**config.mk**
```make
export PLATFORM = asap7
export DESIGN_NAME = clock_mode_controller_flat
export DESIGN_NICKNAME = d
export VERILOG_FILES = /design/src/rtl/clock_ctrl_pkg.sv /design/src/rtl/clock_mode_controller_if.sv /design/src/rtl/clock_mode_controller_wrap_counter.sv /design/src/rtl/clock_mode_controller.sv /design/src/flat_wrapper.sv
export SDC_FILE = /design/constraint.sdc
export NUM_CORES = 1
export LEC_CHECK = 0
export ABC_CLOCK_PERIOD_IN_PS = 700
export BUFFER_PORTS_ARGS = -buffer_cell BUFx3_ASAP7_75t_R
export CORE_ASPECT_RATIO = 0.7
export CORE_MARGIN = 1
export CORE_UTILIZATION = 25
export CORNER = BC
export CTS_CLUSTER_SIZE = 24
export DETAILED_ROUTE_END_ITERATION = 7
export MAX_ROUTING_LAYER = M5
export PLACE_DENSITY = 0.48
export SLEW_MARGIN = 10
export SYNTH_ARGS = -nofsm -noshare
export SYNTH_HDL_FRONTEND = slang
export SYNTH_SLANG_ARGS = --single-unit
export TNS_END_PERCENT = 50
```
**constraint.sdc**
```tcl
# times in ps, capacitances in fF
create_clock -name video_clk -period 700 [get_ports video_clk]
set_clock_uncertainty 15 [all_clocks]
set_input_delay 70 -clock video_clk [delete_from_list [all_inputs] [get_ports video_clk]]
set_output_delay 70 -clock video_clk [all_outputs]
set_load 5 [all_outputs]
```
**src/rtl/clock_ctrl_pkg.sv**
```systemverilog
// clock_ctrl_pkg
//   Shared constants for the clock face controller: field limits and widths,
//   edit-field codes and the set-mode state encoding (which is the same value
//   that is shown on edit_field).
package clock_ctrl_pkg;

  localparam int CLK_HZ  = 31_500_000;
  localparam int HR_MAX  = 11;
  localparam int MIN_MAX = 59;
  localparam int SEC_MAX = 59;
  localparam int HR_W    = 4;
  localparam int MIN_W   = 6;

  typedef enum logic [2:0] {
    EDIT_NONE   = 3'd0,
    EDIT_HR     = 3'd1,
    EDIT_MIN    = 3'd2,
    EDIT_AL_HR  = 3'd3,
    EDIT_AL_MIN = 3'd4
  } edit_field_e;

  localparam logic [2:0] ST_RUN        = 3'(EDIT_NONE);
  localparam logic [2:0] ST_SET_HR     = 3'(EDIT_HR);
  localparam logic [2:0] ST_SET_MIN    = 3'(EDIT_MIN);
  localparam logic [2:0] ST_SET_AL_HR  = 3'(EDIT_AL_HR);
  localparam logic [2:0] ST_SET_AL_MIN = 3'(EDIT_AL_MIN);

  function automatic logic [2:0] next_state(input logic [2:0] st);
    return (st == ST_SET_AL_MIN) ? ST_RUN : st + 3'd1;
  endfunction

endpackage

```
**src/rtl/clock_mode_controller_if.sv**
```systemverilog
// clock_mode_controller_if
//   Button pulses in, clock/alarm registers and renderer hints out.
//   master : debouncer/renderer side (drives pulses, reads fields)
//   slave  : clock_mode_controller
interface clock_mode_controller_if;
  import clock_ctrl_pkg::*;

  logic             tick_1hz;
  logic             mode_pulse;
  logic             inc_pulse;
  logic             al_toggle_pulse;
  logic             snooze_pulse;
  logic [HR_W-1:0]  hours;
  logic [MIN_W-1:0] minutes;
  logic [MIN_W-1:0] seconds;
  logic [HR_W-1:0]  al_hours;
  logic [MIN_W-1:0] al_minutes;
  logic             al_on;
  logic             alarm;
  logic [2:0]       edit_field;
  logic             blink;

  modport master (
    output tick_1hz, mode_pulse, inc_pulse, al_toggle_pulse, snooze_pulse,
    input  hours, minutes, seconds, al_hours, al_minutes, al_on, alarm,
           edit_field, blink
  );

  modport slave (
    input  tick_1hz, mode_pulse, inc_pulse, al_toggle_pulse, snooze_pulse,
    output hours, minutes, seconds, al_hours, al_minutes, al_on, alarm,
           edit_field, blink
  );
endinterface

```
**src/rtl/clock_mode_controller_wrap_counter.sv**
```systemverilog
// wrap_counter
//   Modulo-(MAX+1) counter with increment, synchronous clear and carry-out.
//   o_next exposes the value the register will take at the next edge so the
//   parent can compare post-increment values without an extra cycle.
//   Ports: video_clk, reset (sync, active-high), i_inc, i_clear,
//          o_count, o_next, o_carry (inc at MAX).
module wrap_counter
  import clock_ctrl_pkg::*;
#(
  parameter int MAX = SEC_MAX,
  parameter int W   = MIN_W
) (
  input  logic         video_clk,
  input  logic         reset,
  input  logic         i_inc,
  input  logic         i_clear,
  output logic [W-1:0] o_count,
  output logic [W-1:0] o_next,
  output logic         o_carry
);

  logic [W-1:0] r_count;

  assign o_count = r_count;
  assign o_carry = i_inc && (r_count == W'(MAX));

  always_comb begin
    o_next = r_count;
    if (i_clear || o_carry) o_next = '0;
    else if (i_inc)         o_next = r_count + 1'b1;
  end

  always_ff @(posedge video_clk) begin
    if (reset) r_count <= '0;
    else       r_count <= o_next;
  end

endmodule

```
**src/rtl/clock_mode_controller.sv**
```systemverilog
// clock_mode_controller
//   Time/alarm register owner for the VGA clock face: set-mode FSM, 1 Hz
//   timekeeping, alarm trigger/timeout and the blink strobe for the field
//   being edited.
//   Ports: video_clk, reset (sync, active-high), ctrl (slave modport:
//          pulses in; hours/minutes/seconds/al_*/al_on/alarm/edit_field/
//          blink out, all registered).
//   Optional: define CLOCK_CTRL_SNOOZE_EN to build the snooze counter.
//
//   state         | meaning
//   ST_RUN        | clock running, no field edited
//   ST_SET_HR     | editing hours, time frozen
//   ST_SET_MIN    | editing minutes, time frozen
//   ST_SET_AL_HR  | editing alarm hours, time running
//   ST_SET_AL_MIN | editing alarm minutes, time running
module clock_mode_controller
  import clock_ctrl_pkg::*;
#(
  parameter int BLINK_DIV       = CLK_HZ / 2,
  parameter int ALARM_TIMEOUT_S = 60,
  parameter int SNOOZE_S        = 300
) (
  input  logic                  video_clk,
  input  logic                  reset,
  clock_mode_controller_if.slave ctrl
);

  localparam int BLK_W = (BLINK_DIV > 1) ? $clog2(BLINK_DIV) : 1;
  localparam int TMO_W = $clog2(ALARM_TIMEOUT_S + 1);

  logic [2:0]       r_state;
  logic [BLK_W-1:0] r_blink_cnt;
  logic             r_blink;
  logic             r_al_on;
  logic             r_alarm;
  logic [TMO_W-1:0] r_tmo;

  logic             w_tick_run, w_inc_edit, w_match, w_turn_off;
  logic [HR_W-1:0]  w_hr, w_hr_next, w_al_hr, w_al_hr_next;
  logic [MIN_W-1:0] w_min, w_min_next, w_sec, w_sec_next, w_al_min, w_al_min_next;
  logic             w_sec_carry, w_min_carry;
  logic             w_unused_hr_carry, w_unused_al_hr_carry, w_unused_al_min_carry;

  // Time is frozen only while hours/minutes are being set.
  assign w_tick_run = ctrl.tick_1hz &&
                      !(r_state == ST_SET_HR || r_state == ST_SET_MIN);
  assign w_inc_edit = ctrl.inc_pulse && !ctrl.mode_pulse;

  wrap_counter #(.MAX(SEC_MAX), .W(MIN_W)) u_sec (
    .video_clk, .reset,
    .i_inc   (w_tick_run),
    .i_clear (ctrl.mode_pulse && r_state == ST_SET_MIN),
    .o_count (w_sec), .o_next (w_sec_next), .o_carry (w_sec_carry));

  wrap_counter #(.MAX(MIN_MAX), .W(MIN_W)) u_min (
    .video_clk, .reset,
    .i_inc   (w_sec_carry || (w_inc_edit && r_state == ST_SET_MIN)),
    .i_clear (1'b0),
    .o_count (w_min), .o_next (w_min_next), .o_carry (w_min_carry));

  // Minute carry from an edit must not ripple into hours.
  wrap_counter #(.MAX(HR_MAX), .W(HR_W)) u_hr (
    .video_clk, .reset,
    .i_inc   ((w_tick_run && w_min_carry) || (w_inc_edit && r_state == ST_SET_HR)),
    .i_clear (1'b0),
    .o_count (w_hr), .o_next (w_hr_next), .o_carry (w_unused_hr_carry));

  wrap_counter #(.MAX(HR_MAX), .W(HR_W)) u_al_hr (
    .video_clk, .reset,
    .i_inc   (w_inc_edit && r_state == ST_SET_AL_HR),
    .i_clear (1'b0),
    .o_count (w_al_hr), .o_next (w_al_hr_next), .o_carry (w_unused_al_hr_carry));

  wrap_counter #(.MAX(MIN_MAX), .W(MIN_W)) u_al_min (
    .video_clk, .reset,
    .i_inc   (w_inc_edit && r_state == ST_SET_AL_MIN),
    .i_clear (1'b0),
    .o_count (w_al_min), .o_next (w_al_min_next), .o_carry (w_unused_al_min_carry));

  // Only a running-time tick that lands on :00 can trigger, so edits never do.
  assign w_match = w_tick_run && r_al_on && (w_sec_next == '0) &&
                   (w_hr_next == w_al_hr_next) && (w_min_next == w_al_min_next);
  assign w_turn_off = ctrl.al_toggle_pulse && r_al_on;

  always_ff @(posedge video_clk) begin
    if (reset) begin
      r_state     <= ST_RUN;
      r_blink_cnt <= '0;
      r_blink     <= 1'b1;
    end else if (ctrl.mode_pulse) begin
      r_state     <= next_state(r_state);
      r_blink_cnt <= '0;
      r_blink     <= 1'b1;
    end else if (r_state == ST_RUN) begin
      r_blink_cnt <= '0;
      r_blink     <= 1'b1;
    end else if (r_blink_cnt == BLK_W'(BLINK_DIV - 1)) begin
      r_blink_cnt <= '0;
      r_blink     <= ~r_blink;
    end else begin
      r_blink_cnt <= r_blink_cnt + 1'b1;
    end
  end

`ifdef CLOCK_CTRL_SNOOZE_EN
  localparam int SNZ_W = $clog2(SNOOZE_S + 1);

  logic             r_snz_pend;
  logic [SNZ_W-1:0] r_snz_cnt;
  logic             w_snz_expire;

  assign w_snz_expire = ctrl.tick_1hz && r_snz_pend && (r_snz_cnt == SNZ_W'(1)) &&
                        !w_turn_off && !w_match;

  always_ff @(posedge video_clk) begin
    if (reset) begin
      r_snz_pend <= 1'b0;
      r_snz_cnt  <= '0;
    end else if (w_turn_off || w_match) begin
      r_snz_pend <= 1'b0;
    end else if (ctrl.snooze_pulse && r_alarm) begin
      r_snz_pend <= 1'b1;
      r_snz_cnt  <= SNZ_W'(SNOOZE_S);
    end else if (ctrl.tick_1hz && r_snz_pend) begin
      r_snz_cnt <= r_snz_cnt - 1'b1;
      if (r_snz_cnt == SNZ_W'(1)) r_snz_pend <= 1'b0;
    end
  end
`else
  logic w_unused_snooze;
  assign w_unused_snooze = ctrl.snooze_pulse ^ (SNOOZE_S == 0);
`endif

  always_ff @(posedge video_clk) begin
    if (reset) begin
      r_al_on <= 1'b0;
      r_alarm <= 1'b0;
      r_tmo   <= '0;
    end else begin
      if (ctrl.al_toggle_pulse) r_al_on <= ~r_al_on;

      if (w_turn_off) begin
        r_alarm <= 1'b0;
        r_tmo   <= '0;
      end else if (w_match) begin
        r_alarm <= 1'b1;
        r_tmo   <= TMO_W'(ALARM_TIMEOUT_S);
      end
`ifdef CLOCK_CTRL_SNOOZE_EN
      else if (ctrl.snooze_pulse && r_alarm) begin
        r_alarm <= 1'b0;
      end else if (w_snz_expire) begin
        r_alarm <= r_al_on;
        r_tmo   <= r_al_on ? TMO_W'(ALARM_TIMEOUT_S) : '0;
      end
`endif
      else if (ctrl.tick_1hz && r_alarm) begin
        r_tmo <= r_tmo - 1'b1;
        if (r_tmo == TMO_W'(1)) r_alarm <= 1'b0;
      end
    end
  end

  assign ctrl.hours      = w_hr;
  assign ctrl.minutes    = w_min;
  assign ctrl.seconds    = w_sec;
  assign ctrl.al_hours   = w_al_hr;
  assign ctrl.al_minutes = w_al_min;
  assign ctrl.al_on      = r_al_on;
  assign ctrl.alarm      = r_alarm;
  assign ctrl.edit_field = r_state;
  assign ctrl.blink      = r_blink;

endmodule
```
**src/flat_wrapper.sv**
```systemverilog
// flat-port wrapper written by rule: the top's interface ports become plain ports
module clock_mode_controller_flat import clock_ctrl_pkg::*;
#(
  parameter int BLINK_DIV       = CLK_HZ / 2,
  parameter int ALARM_TIMEOUT_S = 60,
  parameter int SNOOZE_S        = 300
)
  (video_clk, reset, ctrl_tick_1hz, ctrl_mode_pulse, ctrl_inc_pulse, ctrl_al_toggle_pulse, ctrl_snooze_pulse, ctrl_hours, ctrl_minutes, ctrl_seconds, ctrl_al_hours, ctrl_al_minutes, ctrl_al_on, ctrl_alarm, ctrl_edit_field, ctrl_blink);
  clock_mode_controller_if ctrl_i ();
  input  logic video_clk;
  input  logic reset;
  input wire logic [$bits(ctrl_i.tick_1hz)-1:0] ctrl_tick_1hz;
  input wire logic [$bits(ctrl_i.mode_pulse)-1:0] ctrl_mode_pulse;
  input wire logic [$bits(ctrl_i.inc_pulse)-1:0] ctrl_inc_pulse;
  input wire logic [$bits(ctrl_i.al_toggle_pulse)-1:0] ctrl_al_toggle_pulse;
  input wire logic [$bits(ctrl_i.snooze_pulse)-1:0] ctrl_snooze_pulse;
  output wire logic [$bits(ctrl_i.hours)-1:0] ctrl_hours;
  output wire logic [$bits(ctrl_i.minutes)-1:0] ctrl_minutes;
  output wire logic [$bits(ctrl_i.seconds)-1:0] ctrl_seconds;
  output wire logic [$bits(ctrl_i.al_hours)-1:0] ctrl_al_hours;
  output wire logic [$bits(ctrl_i.al_minutes)-1:0] ctrl_al_minutes;
  output wire logic [$bits(ctrl_i.al_on)-1:0] ctrl_al_on;
  output wire logic [$bits(ctrl_i.alarm)-1:0] ctrl_alarm;
  output wire logic [$bits(ctrl_i.edit_field)-1:0] ctrl_edit_field;
  output wire logic [$bits(ctrl_i.blink)-1:0] ctrl_blink;
  assign ctrl_i.tick_1hz = ctrl_tick_1hz;
  assign ctrl_i.mode_pulse = ctrl_mode_pulse;
  assign ctrl_i.inc_pulse = ctrl_inc_pulse;
  assign ctrl_i.al_toggle_pulse = ctrl_al_toggle_pulse;
  assign ctrl_i.snooze_pulse = ctrl_snooze_pulse;
  assign ctrl_hours = ctrl_i.hours;
  assign ctrl_minutes = ctrl_i.minutes;
  assign ctrl_seconds = ctrl_i.seconds;
  assign ctrl_al_hours = ctrl_i.al_hours;
  assign ctrl_al_minutes = ctrl_i.al_minutes;
  assign ctrl_al_on = ctrl_i.al_on;
  assign ctrl_alarm = ctrl_i.alarm;
  assign ctrl_edit_field = ctrl_i.edit_field;
  assign ctrl_blink = ctrl_i.blink;
  clock_mode_controller #(.BLINK_DIV(BLINK_DIV), .ALARM_TIMEOUT_S(ALARM_TIMEOUT_S), .SNOOZE_S(SNOOZE_S)) u_core (.video_clk(video_clk), .reset(reset), .ctrl(ctrl_i));
endmodule
```
==> impl_metrics.py, run 1 <==
metrics = {
    "clock_tree": {
        "cts.clk_slew.worst_paths_ps": 16,
        "cts_buffers": 9,
        "clockRootBuffer": "BUFx4",
        "cts_sinks": 62,
        "clkLatencyLatePin_ps": 46,
        "ctsHtreeMaxLevel": 3,
        "cts_buffer_depth": 2,
        "cts_hold_buf": 0,
        "cts_setup_buffers": 0,
        "cts_resized": 0,
        "cts_tree": "built",
    },
    "synth": {
        "synth_comb_area_leader": "simple AND/OR/NAND/NOR gates",
        "ys_seq_area_share_pct": 35.7,
        "synthXorXnorAreaFrac_pct": 8.57,
        "syn_inst": 404,
        "synth.avg_cell_area_um2": 0.125,
        "synth-adder-area-share_pct": 0,
        "syn-num-nets": 411,
        "synth_flop_cell": "DFFHQNx1",
        "synth_top_area_share_pct": 35.7,
        "synth-compound-area-share_pct": 13.0,
        "async_flop_share_pct": 0,
        "yosys.area_share.simple_pct": 37.0,
        "synth_area_leaders": "DFFHQNx1 (36%), XNOR2x2 (6.6%), AND3x1 (6.2%), NAND2x1 (4.5%), NOR2x1 (4.5%)",
        "yosys_warnings": 1,
        "synth_top_area_cell": "DFFHQNx1",
        "ys_ff_latch": 62,
        "syn-cell-area_um2": 50.7,
        "synth_cell_types": 34,
    },
    "floorplan": {
        "ios": 39,
        "core_um2": 197,
        "die_h_um": 13.9,
        "die_w_um": 19.0,
        "fp-row-count": 43,
        "start_util_pct": 25.7,
        "dieArea_um2": 265,
    },
    "layout": {
        "fin_cells": 531,
        "layout_common_cells": "DFFHQNx1 (62), INVx1 (44), BUFx3 (37)",
        "drive_gt1_share_pct": 35.3,
        "nets": 447,
        "area_growth_pct": 13.0,
        "final_util_pct": 29.1,
        "final_common_cell": "DFFHQNx1",
        "final_area_um2": 57.3,
        "antenna_cells": 0,
    },
    "global_routing": {
        "grt_pass1_wl_um": 1620,
        "grt_pass1_vias": 3287,
        "grt_overflow": 0,
        "grt_usage_pct": 6.30,
        "grt_start_max_net_pins": 24,
    },
    "setup_path": {
        "cp-end-kind": "flip-flop",
        "cp-endpoint": "u_core.r_tmo[3]$_SDFFE_PP0P_",
        "crit_fanout": 13,
        "required_ps": 724,
        "rr_endpoint": "u_core.r_tmo[3]$_SDFFE_PP0P_",
        "cp-startpoint": "u_core.ctrl.edit_field[0]$_SDFFE_PP0P_",
        "regToRegStartpoint": "u_core.ctrl.edit_field[0]$_SDFFE_PP0P_",
        "reg2reg_depth": 9,
        "start_kind": "flip-flop",
        "r2r_slack_ps": 361,
        "cp_data_arrival_time_ps": 364,
        "critical_path_class": "reg2reg",
    },
    "drt": {
        "wl_m3_um": 420,
        "drt_iter0_markers": 83,
        "wire_per_inst_um": 1.92,
        "wl_m4_um": 68,
        "avgViaCountPerCell": 6.68,
        "totalWireLength_um": 1020,
        "postRouteAntennaNets": 0,
        "first_pass_iters": 2,
        "drc": 0,
        "top_layer": "M5",
        "vias": 3546,
        "wirelength_m2_um": 506,
    },
    "placed_design": {
        "placed_area_um2": 55.5,
        "hpwl_um": 771,
        "pre_cts_slack_ps": 345,
        "port_buffers": 37,
        "dpl.cell_count": 515,
        "gp_congestion": 0.586,
    },
    "power": {
        "pwr_density_cell_nw_per_um2": 4560,
        "clock_power_share_pct": 39.8,
        "ir_drop_v": 0.00109,
        "power_frac_comb_pct": 7.6,
        "sw_frac_of_total_pct": 24.5,
        "p_int_uw": 197,
        "pwr-share-seq_pct": 52.6,
        "p_switching_uw": 63.9,
        "total_power_uw": 261,
        "p_leak_nw": 38.7,
    },
    "sta": {
        "setup_ws_ps": 361,
        "finalHoldViolCount": 0,
        "tightest_slew_ps": 113,
        "fmax_ghz": 2.95,
        "setup_viol": 0,
        "rsz0062_at_grt": "no",
        "slew_viol_final": 0,
        "tns_ps": 0,
        "whs_ps": 27.9,
        "finalCriticalPeriod_ps": 339,
        "relSlewSlack_pct": 64.6,
        "fin_crit_sh_pct": 48.5,
    },
    "worst_hold_path": {
        "hp-start": "u_core.r_blink_cnt[17]$_SDFF_PP0_",
        "min_path_type": "reg2reg",
    },
    "flow_run": {
        "cap_violations": 0,
    },
    "run_status": {
        "status": "complete, no violations",
    },
}
flip-flops by register name, summed over array words and instances (netlist names):
register,count
u_core.ctrl.edit_field,3
u_core.u_al_min.o_count,6
u_core.u_min.o_count,6
u_core.u_al_hr.o_count,4
u_core.r_blink_cnt,24
u_core.ctrl.al_on,1
u_core.r_tmo,6
u_core.u_hr.o_count,4
u_core.ctrl.blink,1
u_core.ctrl.alarm,1
u_core.u_sec.o_count,6
cell type report:
cell class              instances  area (um^2)
inverters                      46         2.04
clock buffers                  14         1.57
repair buffers                 37         3.24
well taps                      86         2.51
flip-flops and latches         62         18.1
fillers                       867          140
multi-input cells             284         29.7
clock inverters                 2        0.146
cells in the mapped netlist, types with 5 or more instances:
master / count
INVx1: 44
OAI21x1: 8
NOR2x1: 26
AND2x2: 24
XOR2x2: 5
OR4x1: 9
OA211x2: 6
DFFHQNx1: 62
BUFx2: 12
OR3x2: 5
OA21x2: 16
OR5x1: 10
AND4x1: 13
OR2x2: 12
AOI21x1: 5
XNOR2x2: 21
OR3x1: 19
NAND2x1: 26
AND3x1: 36
AO21x1: 19
per-layer routing:
layer  track usage [%]  vias up
M1                   -     1460
M2                12.4     1922
M3                7.91      136
M4                2.16       28
M5                1.36        0
M6                   -        0
M7                   -        -
cells by family (layout without fill, tap and decap cells):
family | count (synthesis) | count (layout)
XOR/XNOR | 27 | 27
AND/OR/NAND/NOR | 197 | 197
AO/OA/AOI/OAI | 60 | 60
buffers and inverters | 58 | 99
flip-flops | 62 | 62
critical path, cell delays in order, from the launching register on:
cell,delay (ps)
DFFHQNx1,67
INVx1,23
OR5x1,39
OA31x2,26
OR5x1,32
AO21x1,20
XNOR2x2,23
AND4x1,22
AND5x2,38
OA21x2,22
power by group through the flow:
stage | logic, mW | registers, mW | clock network [mW]
finish | 0.0200 | 0.137 | 0.104
global route | 0.0209 | 0.137 | 0.111
CTS | 0.0201 | 0.137 | 0.107
detailed placement | 0.0201 | 0.142 | 0
global placement | 0.0201 | 0.142 | 0
floorplan | 0.0171 | 0.141 | 0
worst min-delay path by stage:
stage / slack, ps / cells past startpoint / to
finish: 28 / 1 / u_core.r_blink_cnt[17]$_SDFF_PP0_
floorplan: 25 / 1 / u_core.r_blink_cnt[17]$_SDFF_PP0_
global placement: 26 / 1 / u_core.r_blink_cnt[17]$_SDFF_PP0_
detailed placement: 28 / 1 / u_core.r_blink_cnt[17]$_SDFF_PP0_
global route: 29 / 1 / u_core.r_blink_cnt[17]$_SDFF_PP0_
CTS: 28 / 1 / u_core.r_blink_cnt[17]$_SDFF_PP0_
No activity file was read; power rests on OpenSTA's default activity.
==> run 2: changes to the inputs <==
--- a/config.mk
+++ b/config.mk
@@ -5,7 +5,7 @@
 export SDC_FILE = /design/constraint.sdc
 export NUM_CORES = 1
 export LEC_CHECK = 0
-export ABC_CLOCK_PERIOD_IN_PS = 700
+export ABC_CLOCK_PERIOD_IN_PS = 350
 export BUFFER_PORTS_ARGS = -buffer_cell BUFx3_ASAP7_75t_R
 export CORE_ASPECT_RATIO = 0.7
 export CORE_MARGIN = 1
==> constraint.sdc (replaced) <==
# times in ps, capacitances in fF
create_clock -name video_clk -period 350 [get_ports video_clk]
set_clock_uncertainty 15 [all_clocks]
set_input_delay 35 -clock video_clk [delete_from_list [all_inputs] [get_ports video_clk]]
set_output_delay 35 -clock video_clk [all_outputs]
set_load 5 [all_outputs]
==> run 2 against run 1 <==
  * Non-clock buffer count is 12 higher
  * Die area stayed put
  * Total power increased by 110%
  * Highest routed layer unchanged
  * Via count up 1.5%
  * First-iteration DRC count rose by 22%
  * Combinational power increased by 120%
  * Hold slack worse by 19 ps
  * Register-to-register slack got worse by 340 ps
  * Critical path depth did not move
  * Count of clock-buffer cells in the layout increased by 1
  * Cell area increased by 2.3%
==> impl_metrics.py, run 2 (synthesis results as in run 1) <==
metrics = {
    "drt": {
        "wirelength_m2_um": 522,
        "totalWireLength_um": 1050,
        "drc": 0,
        "wl_m3_um": 436,
        "avgViaCountPerCell": 6.63,
        "wire_per_inst_um": 1.92,
        "first_pass_iters": 3,
        "vias": 3599,
        "wl_m4_um": 63,
        "top_layer": "M5",
        "postRouteAntennaNets": 0,
        "drt_iter0_markers": 101,
    },
    "setup_path": {
        "rr_endpoint": "u_core.r_tmo[2]$_SDFFE_PP0P_",
        "reg2reg_depth": 9,
        "start_kind": "flip-flop",
        "regToRegStartpoint": "u_core.ctrl.edit_field[1]$_SDFFE_PP0P_",
        "cp_data_arrival_time_ps": 356,
        "cp-end-kind": "flip-flop",
        "crit_fanout": 9,
        "critical_path_class": "reg2reg",
        "required_ps": 374,
        "r2r_slack_ps": 18,
    },
    "layout": {
        "largest_register": "u_core.r_blink_cnt",
        "antenna_cells": 0,
        "multi_input_area_um2": 29.7,
        "area_growth_pct": 15.6,
        "largest_register_ffs": 24,
        "final_common_cell": "DFFHQNx1",
        "nets": 459,
        "drive_gt1_share_pct": 37.0,
        "final_util_pct": 29.8,
        "ff_latch_area_um2": 18.1,
        "num-fill-cells": 924,
        "layout_common_cells": "DFFHQNx1 (62), INVx1 (44), BUFx3 (44)",
        "final_area_um2": 58.6,
    },
    "placed_design": {
        "placed_area_um2": 56.2,
        "pre_cts_slack_ps": 15.9,
        "hpwl_um": 784,
        "port_buffers": 37,
        "gp_congestion": 0.580,
    },
    "sta": {
        "finalCriticalPeriod_ps": 332,
        "fin_crit_sh_pct": 94.8,
        "tns_ps": 0,
        "finalHoldViolCount": 0,
        "whs_ps": 8.56,
        "slew_viol_final": 0,
        "fmax_ghz": 3.01,
        "relSlewSlack_pct": 63.2,
        "setup_viol": 0,
        "setup_ws_ps": 18.2,
        "rsz0062_at_grt": "no",
        "tightest_slew_ps": 118,
    },
    "clock_tree": {
        "cts_setup_buffers": 0,
        "cts_buffer_depth": 2,
        "cts_tree": "built",
        "cts.clk_slew.worst_paths_ps": 16,
        "ctsHtreeMaxLevel": 3,
        "clkLatencyLatePin_ps": 47,
        "clockRootBuffer": "BUFx4",
        "cts_buffers": 9,
        "cts_sinks": 62,
    },
    "worst_hold_path": {
        "whs_path_depth": 3,
        "min_path_type": "in2reg",
        "hp-start": "reset",
        "whs_endpoint": "u_core.u_al_min.o_count[4]$_SDFF_PP0_",
    },
    "run_status": {
        "status": "complete, no violations",
    },
    "power": {
        "ir_drop_v": 0.00268,
        "pwr_density_cell_nw_per_um2": 9540,
        "p_leak_nw": 40.3,
    },
    "global_routing": {
        "grt_start_max_net_pins": 24,
        "grt_pass1_wl_um": 1650,
        "grt_usage_pct": 6.50,
        "grt_pass1_vias": 3314,
        "grt_overflow": 0,
    },
    "floorplan": {
        "fp-row-count": 43,
        "start_util_pct": 25.7,
        "core_um2": 197,
        "ios": 39,
        "die_w_um": 19.0,
        "die_h_um": 13.9,
        "dieArea_um2": 265,
    },
    "flow_run": {
        "cap_violations": 0,
    },
}
## run 2: stage by stage
step | std cells | power, mW
after floorplan | 404 | 0.316
after global placement | 522 | 0.326
after detailed placement | 522 | 0.326
after CTS | 542 | 0.565
after global routing | 543 | 0.576
final | 543 | 0.559
## run 2: final cells by class
cell class	count	area share, %
Sequential cell	62	30.9
Clock buffer	15	3.36
Tap cell	86	4.28
Clock inverter	1	0.124
Multi-Input combinational cell	284	50.7
Timing Repair Buffer	49	7.19
Inverter	46	3.49
## run 2: worst max-delay path: stages (launching register included)
cell,delay (ps)
DFFHQNx1,60
XOR2x2,38
AO21x1,27
AO211x2,29
AND2x2,25
OR5x1,18
OA21x2,15
AND5x1,31
AND5x2,38
OA21x2,22
## run 2: routing by layer
| layer | track usage [%] | up-vias |
|---|---|---|
| M7 | - | - |
| M6 | - | 0 |
| M5 | 1.39 | 0 |
| M4 | 2.27 | 26 |
| M3 | 8.12 | 136 |
| M2 | 12.8 | 1953 |
| M1 | - | 1484 |
## run 2: worst max path at each step
stage / cells past startpoint / from / slack (ps) / endpoint
floorplan: 9 / u_core.r_blink_cnt[0]$_SDFF_PP0_ / 24 / u_core.r_blink_cnt[15]$_SDFF_PP0_
global placement: 9 / u_core.ctrl.edit_field[1]$_SDFFE_PP0P_ / 17 / u_core.ctrl.alarm$_SDFFE_PP0P_
detailed placement: 9 / u_core.ctrl.edit_field[1]$_SDFFE_PP0P_ / 16 / u_core.r_tmo[2]$_SDFFE_PP0P_
CTS: 9 / u_core.ctrl.edit_field[1]$_SDFFE_PP0P_ / 20 / u_core.r_tmo[2]$_SDFFE_PP0P_
global route: 10 / u_core.ctrl.edit_field[1]$_SDFFE_PP0P_ / 8 / u_core.r_tmo[0]$_SDFFE_PP0P_
finish: 9 / u_core.ctrl.edit_field[1]$_SDFFE_PP0P_ / 18 / u_core.r_tmo[2]$_SDFFE_PP0P_
## run 2: power by group
group          total, mW  switching, mW  internal, mW
registers          0.274        0.00313         0.270
logic             0.0434         0.0245        0.0189
clock network      0.242          0.102         0.140
total              0.559          0.129         0.430
## run 2: what timing repair did
item                                    in CTS  in global routing
hold buffers                                 4                  1
endpoints found under the hold margin       17                  1
gates resized for setup                      0                  0
endpoints found under the setup margin       0                  0
==> run 3: changes to the inputs <==
--- a/config.mk
+++ b/config.mk
@@ -7,6 +7,8 @@
 export LEC_CHECK = 0
 export ABC_CLOCK_PERIOD_IN_PS = 350
 export BUFFER_PORTS_ARGS = -buffer_cell BUFx3_ASAP7_75t_R
+export CELL_PAD_IN_SITES_DETAIL_PLACEMENT = 1
+export CELL_PAD_IN_SITES_GLOBAL_PLACEMENT = 2
 export CORE_ASPECT_RATIO = 0.7
 export CORE_MARGIN = 1
 export CORE_UTILIZATION = 25
@@ -14,9 +16,11 @@
 export CTS_CLUSTER_SIZE = 24
 export DETAILED_ROUTE_END_ITERATION = 7
 export MAX_ROUTING_LAYER = M5
-export PLACE_DENSITY = 0.48
+export PLACE_DENSITY = 0.63
 export SLEW_MARGIN = 10
 export SYNTH_ARGS = -nofsm -noshare
 export SYNTH_HDL_FRONTEND = slang
+export SYNTH_HIERARCHICAL = 1
+export SYNTH_MINIMUM_KEEP_SIZE = 0
 export SYNTH_SLANG_ARGS = --single-unit
 export TNS_END_PERCENT = 50
==> run 3 against run 2 <==
  * The flow now finishes with violations (setup timing)
  * Setup slack worse by 84 ps
  * Via count up 4.3%
  * First-iteration DRC count down 51%
  * Die area up 2.9%
  * Combinational power up 54%
  * Register-to-register slack worse by 84 ps
  * Critical endpoint is now u_core/r_tmo[1]$_SDFFE_PP0P_
  * Largest power group unchanged
==> impl_metrics.py, run 3 <==
metrics = {
    "sta": {
        "rsz0062_at_grt": "yes",
        "slew_viol_final": 0,
        "setup_viol": 7,
        "fmax_ghz": 2.40,
        "finalHoldViolCount": 0,
        "tns_ps": -448,
        "finalCriticalPeriod_ps": 416,
        "tightest_slew_ps": 57.8,
        "fin_crit_sh_pct": 119,
        "setup_ws_ps": -66.2,
        "relSlewSlack_pct": 81.9,
    },
    "setup_path": {
        "cp-end-kind": "flip-flop",
        "crit_fanout": 6,
        "required_ps": 380,
        "critical_path_class": "reg2reg",
        "r2r_slack_ps": -66,
        "start_kind": "flip-flop",
        "rr_endpoint": "u_core/r_tmo[1]$_SDFFE_PP0P_",
        "reg2reg_depth": 20,
        "cp_data_arrival_time_ps": 446,
        "regToRegStartpoint": "u_core/ctrl.edit_field[0]$_SDFFE_PP0P_",
    },
    "layout": {
        "antenna_cells": 0,
        "nets": 502,
        "drive_gt1_share_pct": 43.2,
        "largest_register_ffs": 24,
        "area_growth_pct": 19.7,
        "final_common_cell": "BUFx3",
        "largest_register": "u_core/r_blink_cnt",
        "layout_common_cells": "BUFx3 (69), DFFHQNx1 (62), INVx1 (37)",
    },
    "placed_design": {
        "gp_congestion": 0.569,
        "port_buffers": 37,
        "pre_cts_slack_ps": -78.3,
        "hpwl_um": 871,
    },
    "floorplan": {
        "start_util_pct": 25.6,
        "core_um2": 205,
        "die_w_um": 19.3,
        "ios": 39,
        "die_h_um": 14.1,
        "dieArea_um2": 272,
        "fp-row-count": 44,
    },
    "global_routing": {
        "grt_usage_pct": 6.82,
        "grt_pass1_vias": 3642,
        "use_m4_pct": 2.13,
        "grt_use_m3_pct": 8.65,
        "grt_busiest_layer": "M2",
        "grt_overflow": 0,
        "grt_start_max_net_pins": 22,
        "grt_pass1_wl_um": 1760,
        "globalRoutem2Util_pct": 13.5,
    },
    "clock_tree": {
        "cts.clk_slew.worst_paths_ps": 17,
        "clockRootBuffer": "BUFx4",
        "cts_buffer_depth": 2,
        "cts_resized": 0,
        "clkLatencyLatePin_ps": 48,
        "cts_buffers": 9,
        "cts_sinks": 62,
        "cts_tree": "built",
        "ctsHtreeMaxLevel": 3,
    },
    "drt": {
        "postRouteAntennaNets": 0,
        "drc": 0,
        "avgViaCountPerCell": 6.38,
        "wire_per_inst_um": 1.89,
        "totalWireLength_um": 1110,
        "drt_iter0_markers": 49,
        "first_pass_iters": 4,
        "vias": 3752,
    },
    "power": {
        "p_leak_nw": 43.7,
        "pwr_density_cell_nw_per_um2": 8420,
        "ir_drop_v": 0.00184,
    },
    "synth": {
        "syn_inst": 405,
        "synth.avg_cell_area_um2": 0.129,
        "syn-cell-area_um2": 52.4,
        "yosys_warnings": 38,
    },
    "worst_hold_path": {
        "whs_path_depth": 4,
        "hp-start": "ctrl_tick_1hz",
        "whs_endpoint": "u_core/r_tmo[0]$_SDFFE_PP0P_",
        "min_path_type": "in2reg",
    },
    "flow_run": {
        "cap_violations": 0,
    },
    "run_status": {
        "violations": "setup timing",
        "status": "complete, but fails checks",
    },
}
==> run 3: cell count changes in the layout (fill, tap and decap cells not counted), sizes merged, moves of 5 or more <==
cell	previous run	this run
BUF	64	84
TIELO	0	16
INV	47	61
AO21	19	9
NOR2	26	18
NAND2	26	19
XNOR2	22	27
==> run 3: through the flow <==
stage          instances  hold slack, ps  instance area [um^2]  power [mW]  utilization [%]
2_1_floorplan        420            16.3                  53.3       0.335                -
3_3_place_gp         565            32.0                  60.7       0.352             29.7
3_5_place_dp         565            32.6                  60.7       0.352             29.7
4_1_cts              586            5.30                  62.5       0.532             30.6
5_1_grt              588            3.72                  62.7       0.546             30.6
6_report             588            6.40                  62.7       0.528             30.6
==> run 3: per-layer routing <==
layer | share of wire, % | up-vias | wire length [um]
M7 | 0 | - | 0
M1 | - | 1549 | -
M6 | 0 | 0 | 0
M5 | 2.5 | 0 | 28
M4 | 4.8 | 28 | 53
M3 | 41 | 130 | 462
M2 | 51 | 2045 | 570
==> run 3: critical path: stages (launching register included) <==
cell and delay [ps]:
DFFHQNx1 42, XNOR2x2 23, OA21x2 17, INVx2 6, OR3x1 21, OR5x1 27
INVx1 7, AO21x2 15, INVx2 6, OR3x1 24, OR5x1 27, INVx1 7
AO21x2 21, INVx2 10, OR5x1 34, OAI21x1 8, XNOR2x2 21, AND4x1 22
AND5x2 30, NOR2x1 12, OA21x2 14
==> run 3: final cells by class <==
| type | instances | area, um^2 |
|---|---|---|
| clock buffer | 13 | 1.21 |
| clock inverter | 3 | 0.248 |
| fill | 1133 | 142 |
| inverter | 58 | 3.02 |
| multi-input combinational | 277 | 30.7 |
| sequential | 62 | 18.1 |
| tap | 88 | 2.57 |
| tie | 16 | 0.700 |
| timing repair buffer | 71 | 6.18 |
==> run 3: repair_timing <==
item                       CTS  global route
setup endpoints to repair    7             7
pin swaps                    3             0
hold endpoints to repair     4             0
setup buffers                3             2
hold buffers                 2             0
==> run 3: how the worst max path moves through the flow <==
| stage | startpoint | to | slack [ps] | depth (start not counted) |
|---|---|---|---|---|
| finish | u_core/ctrl.edit_field[0]$_SDFFE_PP0P_ | u_core/r_tmo[1]$_SDFFE_PP0P_ | -66 | 20 |
| CTS | u_core/ctrl.edit_field[1]$_SDFFE_PP0P_ | u_core/r_tmo[1]$_SDFFE_PP0P_ | -68 | 20 |
| global placement | u_core/ctrl.edit_field[1]$_SDFFE_PP0P_ | u_core/ctrl.alarm$_SDFFE_PP0P_ | -71 | 19 |
| detailed placement | u_core/ctrl.edit_field[1]$_SDFFE_PP0P_ | u_core/ctrl.alarm$_SDFFE_PP0P_ | -78 | 19 |
| global route | u_core/ctrl.edit_field[0]$_SDFFE_PP0P_ | u_core/r_tmo[1]$_SDFFE_PP0P_ | -82 | 20 |
| floorplan | u_core/ctrl.edit_field[0]$_SDFFE_PP0P_ | u_core/ctrl.alarm$_SDFFE_PP0P_ | -96 | 20 |
==> run 3: power by group <==
part / total (mW) / switching (mW) / internal, mW
combinational: 0.0669 / 0.0351 / 0.0318
sequential: 0.277 / 0.00404 / 0.273
clock: 0.184 / 0.103 / 0.0808
total: 0.528 / 0.143 / 0.386
